File: src/rtl/id_stage.sv
// Instruction-decode stage: IF/ID pipeline register, 32x32 register file with
// optional write-back bypass, immediate generation, source-use decode and
// load-use hazard detection.
//
// Ports:
//   CLK, RST_N                  clock, asynchronous active-low reset
//   PC_IF, PC4_IF, IDATA_IF     fetched PC, PC+4 and instruction
//   isBranch_E                  taken branch/jump in EX, flushes this stage
//   MEMREAD_E, RD_E             load in EX and its destination (hazard check)
//   RWE_W, RD_W, RDATA_W        register-file write-back port
//   STALL_ID                    hold fetch PC and IF/ID register this cycle
//   VALID_ID                    ID content is issued to EX this cycle
//   PC_ID, PC4_ID, IR_ID        registered PC, PC+4, instruction
//   RS1_ID, RS2_ID, RD_ID       register index fields of IR_ID
//   RS1DATA_ID, RS2DATA_ID      source operands
//   IMM_ID                      sign-extended immediate
//   ILLEGAL_ID                  opcode outside RV32I while the stage is valid
module id_stage #(
    parameter logic [31:0] NOP_INST  = 32'h0000_0013,
    parameter bit          RF_BYPASS = 1'b1
) (
    input  logic        CLK,
    input  logic        RST_N,
    input  logic [31:0] PC_IF,
    input  logic [31:0] PC4_IF,
    input  logic [31:0] IDATA_IF,
    input  logic        isBranch_E,
    input  logic        MEMREAD_E,
    input  logic [4:0]  RD_E,
    input  logic        RWE_W,
    input  logic [4:0]  RD_W,
    input  logic [31:0] RDATA_W,
    output logic        STALL_ID,
    output logic        VALID_ID,
    output logic [31:0] PC_ID,
    output logic [31:0] PC4_ID,
    output logic [31:0] IR_ID,
    output logic [4:0]  RS1_ID,
    output logic [4:0]  RS2_ID,
    output logic [4:0]  RD_ID,
    output logic [31:0] RS1DATA_ID,
    output logic [31:0] RS2DATA_ID,
    output logic [31:0] IMM_ID,
    output logic        ILLEGAL_ID
);

    localparam logic [6:0] OpLoad   = 7'b0000011;
    localparam logic [6:0] OpFence  = 7'b0001111;
    localparam logic [6:0] OpImm    = 7'b0010011;
    localparam logic [6:0] OpAuipc  = 7'b0010111;
    localparam logic [6:0] OpStore  = 7'b0100011;
    localparam logic [6:0] OpReg    = 7'b0110011;
    localparam logic [6:0] OpLui    = 7'b0110111;
    localparam logic [6:0] OpBranch = 7'b1100011;
    localparam logic [6:0] OpJalr   = 7'b1100111;
    localparam logic [6:0] OpJal    = 7'b1101111;
    localparam logic [6:0] OpSystem = 7'b1110011;

    logic        valid_q;
    logic [31:0] pc_q;
    logic [31:0] pc4_q;
    logic [31:0] ir_q;
    logic [31:0] regs_q [32];

    logic [6:0]  opcode;
    logic        rs1_used;
    logic        rs2_used;
    logic        legal;
    logic [31:0] imm;
    logic        wb_hit;

    // IF/ID register: flush has priority over stall.
    always_ff @(posedge CLK or negedge RST_N) begin
        if (!RST_N) begin
            valid_q <= 1'b0;
            pc_q    <= '0;
            pc4_q   <= '0;
            ir_q    <= NOP_INST;
        end else if (isBranch_E) begin
            valid_q <= 1'b0;
            ir_q    <= NOP_INST;
        end else if (!STALL_ID) begin
            valid_q <= 1'b1;
            pc_q    <= PC_IF;
            pc4_q   <= PC4_IF;
            ir_q    <= IDATA_IF;
        end
    end

    // Register file; x0 is never written so it always holds zero.
    always_ff @(posedge CLK or negedge RST_N) begin
        if (!RST_N) begin
            for (int i = 0; i < 32; i++) begin
                regs_q[i] <= '0;
            end
        end else if (RWE_W && (RD_W != 5'd0)) begin
            regs_q[RD_W] <= RDATA_W;
        end
    end

    assign opcode = ir_q[6:0];
    assign RS1_ID = ir_q[19:15];
    assign RS2_ID = ir_q[24:20];
    assign RD_ID  = ir_q[11:7];
    assign wb_hit = RWE_W && (RD_W != 5'd0);

    always_comb begin
        RS1DATA_ID = '0;
        RS2DATA_ID = '0;
        if (RS1_ID != 5'd0) begin
            if (RF_BYPASS && wb_hit && (RD_W == RS1_ID)) RS1DATA_ID = RDATA_W;
            else                                          RS1DATA_ID = regs_q[RS1_ID];
        end
        if (RS2_ID != 5'd0) begin
            if (RF_BYPASS && wb_hit && (RD_W == RS2_ID)) RS2DATA_ID = RDATA_W;
            else                                          RS2DATA_ID = regs_q[RS2_ID];
        end
    end

    // Opcode decode: source usage, legality and immediate format.
    always_comb begin
        rs1_used = 1'b1;
        rs2_used = 1'b0;
        legal    = 1'b1;
        imm      = '0;
        case (opcode)
            OpLoad, OpImm, OpJalr: imm = {{20{ir_q[31]}}, ir_q[31:20]};
            OpStore: begin
                rs2_used = 1'b1;
                imm      = {{20{ir_q[31]}}, ir_q[31:25], ir_q[11:7]};
            end
            OpBranch: begin
                rs2_used = 1'b1;
                imm      = {{19{ir_q[31]}}, ir_q[31], ir_q[7], ir_q[30:25], ir_q[11:8], 1'b0};
            end
            OpLui, OpAuipc: begin
                rs1_used = 1'b0;
                imm      = {ir_q[31:12], 12'b0};
            end
            OpJal: begin
                rs1_used = 1'b0;
                imm      = {{11{ir_q[31]}}, ir_q[31], ir_q[19:12], ir_q[20], ir_q[30:21], 1'b0};
            end
            OpReg:             rs2_used = 1'b1;
            OpFence, OpSystem: ;
            default:           legal = 1'b0;
        endcase
    end

    assign IMM_ID     = imm;
    assign ILLEGAL_ID = valid_q & ~legal;

    // Load-use hazard; a flush kills the stalled instruction anyway.
    assign STALL_ID = valid_q & MEMREAD_E & (RD_E != 5'd0) & ~isBranch_E &
                      ((rs1_used & (RS1_ID == RD_E)) | (rs2_used & (RS2_ID == RD_E)));

    assign VALID_ID = valid_q & ~STALL_ID & ~isBranch_E;
    assign PC_ID    = pc_q;
    assign PC4_ID   = pc4_q;
    assign IR_ID    = ir_q;

endmodule

File: config.mk
export PLATFORM = ihp-sg13g2
export DESIGN_NAME = id_stage
export DESIGN_NICKNAME = d
export VERILOG_FILES = /design/src/rtl/id_stage.sv
export SDC_FILE = /design/constraint.sdc
export NUM_CORES = 2
export LEC_CHECK = 0
export BUFFER_PORTS_ARGS = -buffer_cell sg13g2_buf_2
export CORE_MARGIN = 20
export CORE_UTILIZATION = 35
export DETAILED_ROUTE_END_ITERATION = 8
export HOLD_SLACK_MARGIN = 0.15
export PLACE_DENSITY = 0.6
export SETUP_SLACK_MARGIN = 0.4
export SLEW_MARGIN = 20
export SYNTH_ARGS = -nofsm -noshare
export SYNTH_HDL_FRONTEND = slang
export SYNTH_SLANG_ARGS = --single-unit
File: constraint.sdc
create_clock -name CLK -period 2 [get_ports CLK]
set_input_delay 0.4 -clock CLK [delete_from_list [all_inputs] [get_ports CLK]]
set_output_delay 0.4 -clock CLK [all_outputs]
set_load 0.005 [all_outputs]
==> impl_results.md <==
- Post-synthesis sequential area ratio: between 40% and 50%
- Layout cell share with drive strength beyond 1: about a quarter
- Relative slew slack: ~83%
- CTS H-tree depth: 5
- Post-route cell area: approximately 0.14 mm^2
- Nets: a little under 6000
- Critical Path End: RS2DATA_ID[23]
- Max-fanout violation count: 1
- First-pass GRT wire length: between 400000 and 500000 um
- Post-synth top flop: dfrbpq_1
- #FFs+latches synth: between 1000 and 1500
- Worst-margin pin slew: about 0.42 ns
- Drt total wl: between 300000 and 400000 um
- Crit path depth: 11
- Avg Cell Area, Syn: 25.3 um^2
- Area delta synth->final: 26.7%
- Wire length per cell: about 54 um
- Clk Tree Root Cell: buf_16
- DRC viols: 0
- Crit path time final: roughly 2.6 ns
- Post-route core utilization: ~45%
- Status: finished with violations
- CP Capture Type: output port
- Pwr per Cell Area: a little under 500 mW/mm^2
- Worst Hold Class: input port to flop
- Yosys cell types: 39
- Die Wd: a little under 600 um
- Clk_skew: approximately 0.032 ns
- Synth Instances: around 4300
- Final Cycle Share: 128%
- Vias: 43608
- Longest Clk Path Bufs: 4
- Final ANT Viol Nets: 0
- Drt initial violations: about 2900
- Later-pin clock latency in the skew report: between 0.4 and 0.5 ns
- Placement Cell Area: approximately 0.12 mm^2
- Global route overflow: 0
- Ys Warns: 1
- P_leak: ~12000 nW
- WL Metal3: 146000 um
- Crit path kind: flop to output port
- Slowest stage cell, crit path: nor4_2
- Power share of the combinational group: 14.3%
- Avg Vias per Cell: between 7 and 8
- CP peak stage delay: between 0.3 and 0.4 ns
- GPL Wtd Cong: ~0.53
- Netlist Area Pre-Place: ~0.11 mm^2
- Max-cap violations: 0
- CP Buf/Inv Count: 5
- Switching Share: between 10% and 20%
- Initial Util: a little over a third
- DP HPWL: roughly 230000 um
- Total CTS buffers: 186
- Arrival @ worst endpoint: about 2.2 ns
- Clock power share: between 30% and 40%
- Vias in the first global route: 45131
- Syn_nets: 4432
- CP Max Fanout: 8
- Die Y: a little under 600 um
- Max VDD drop: 15000 uV
- Initial antenna violation count: 3
- CP Cell Sequence: buf_8 -> and2_1 -> buf_8 -> buf_2 -> a221oi_1 -> o21ai_1 -> o21ai_1 -> buf_4 -> nor4_2 -> a21o_1 -> buf_2
- GR Util All Layers: between 10% and 20%
- Setup slack after layout: -0.550 ns
- Worst endpoint required time: between 1.5 and 2 ns
- Final Setup Violations: 78
- Clk pin slew, worst setup/hold paths: ~0.03 ns
- Worst slack, placed: -0.598 ns
- Pins Over Slew Limit: 0
- Clk sinks: roughly 1100
- Critical path's top delay family: simple AND/OR/NAND/NOR gates
- Metal2 WL: approximately 150000 um
- RSZ-0062 raised after global routing: yes
- Reg-to-reg slack, setup: -0.03 ns
- Port bufs: approximately 350
- Final hold vios: 0
- Core region area: slightly above 0.3 mm^2
- Total Power: 68.0 mW
- CP Launch Type: flop
- P_sw: around 13 mW
- Tap cells: 0
- Critical Path Start: IR_ID[20]
- Reg2reg end: PC4_ID[29]
- Seq pwr share: between 50% and 60%
- TritonCTS clock tree: done
- Worst r2r src: IR_ID[22]
- Worst r2r path cells: 19
- Fmax achieved: between 0.3 and 0.4 GHz
- DR top layer: Metal5
- Largest net degree at the start of global routing: 17
- 1st-pass router iterations: 5
- Failing checks: max-fanout violations, negative setup slack
- DR WL Metal4: 10000 um
- Int Power: between 50 and 60 mW
- Die ar.: 0.356 mm^2
- IO Pins: 353
- Num rows: 146
==> what timing repair did <==
action,in CTS,in global routing
endpoints found under the hold margin,147,0
gates resized for setup,367,134
setup buffers,94,60
pin swaps,125,110
hold buffers,111,0
endpoints found under the setup margin,197,205
==> placed cells by master (no fill, tap or decap), types with 77 or more instances in the layout <==
| master | n |
|---|---|
| dlygate4sd3_1 | 111 |
| buf_16 | 323 |
| buf_8 | 302 |
| nor2_1 | 97 |
| buf_2 | 599 |
| buf_4 | 139 |
| dfrbpq_1 | 1076 |
| mux4_1 | 430 |
| buf_1 | 543 |
| nand2_1 | 77 |
| mux2_1 | 1206 |
| o21ai_1 | 220 |
| nand2b_1 | 90 |
==> Yosys cell counts, types with 23 or more instances <==
master	number	area, um^2
a21o_1	52	660
a21oi_1	23	209
a221oi_1	72	1050
a22oi_1	76	824
and2_1	23	209
buf_1	178	1290
buf_2	165	1500
buf_4	129	1870
buf_8	59	1390
dfrbpq_1	1089	53300
inv_1	32	174
mux2_1	1215	22000
mux4_1	430	16400
nand2_1	89	646
nand2b_1	90	816
nor2_1	114	827
nor2b_1	58	526
nor4_1	25	272
o21ai_1	220	2000
or2_1	35	318
==> per-stage QoR <==
stage	std cells	TNS (ns)	hold slack [ns]
floorplan	4289	0	0.272
global placement	5301	-9.40	0.283
detailed placement	5303	-10.06	0.290
CTS	5705	-37.71	0.169
global route	5766	-55.87	0.178
finish	5766	-28.00	0.289
==> worst min-delay path by stage <==
stage / from / endpoint / slack (ns) / cells past startpoint
after CTS: RDATA_W[20] / regs_q[788] / 0.17 / 3
after global routing: RDATA_W[20] / regs_q[788] / 0.18 / 3
final: RDATA_W[11] / regs_q[363] / 0.29 / 2
after detailed placement: regs_q[751] / regs_q[751] / 0.29 / 2
after global placement: regs_q[766] / regs_q[766] / 0.28 / 2
after floorplan: regs_q[736] / regs_q[736] / 0.27 / 2
==> worst reg2reg max path: stages, from the launching register on <==
cell	delay, ns
dfrbpq_2	0.21
buf_8	0.10
buf_8	0.08
buf_16	0.07
buf_8	0.07
buf_16	0.07
buf_16	0.07
buf_16	0.07
xnor2_1	0.08
nand3_1	0.11
nor4_2	0.16
a21o_2	0.12
buf_1	0.07
buf_1	0.07
a21oi_2	0.08
buf_16	0.11
buf_8	0.08
buf_16	0.07
buf_16	0.07
mux2_1	0.13
==> per-layer routing <==
metal | track usage, % | vias up
Metal5 | 0 | -
Metal4 | 0.158 | 24
Metal3 | 18.5 | 1231
Metal2 | 25.2 | 22006
Metal1 | - | 20347
==> final cells by class <==
cell class                 instances  area [um^2]
antenna                            1         5.44
clock buffer                     196         8890
clock inverter                     1         7.26
fill                           16673       170000
inverter                          32          181
multi-input combinational       2626        48700
sequential                      1089        53400
timing repair buffer            1821        26100
==> registers in the layout, summed over array words and instances, names as in the netlist <==
name / flops
regs_q: 992
IR_ID: 32
PC4_ID: 32
PC_ID: 32
valid_q: 1
==> kinds of logic after synthesis <==
kind of cell,count (synthesis),share of synthesized area [%]
multiplexers,1649,35.6
AO/OA/AOI/OAI,445,4.40
AND/OR/NAND/NOR,512,4.31
buffers and inverters,574,6.21
flip-flops,1089,49.3
XOR/XNOR,20,0.268
==> power groups by stage <==
stage	clock network [mW]	registers [mW]	logic (mW)
6_report	21.5	36.7	9.74
5_1_grt	22.3	37.0	10.3
4_1_cts	21.5	36.6	9.48
3_5_place_dp	0	36.8	8.83
3_3_place_gp	0	36.7	8.77
2_1_floorplan	0	36.1	6.08
(Power assumes the default switching activity.)
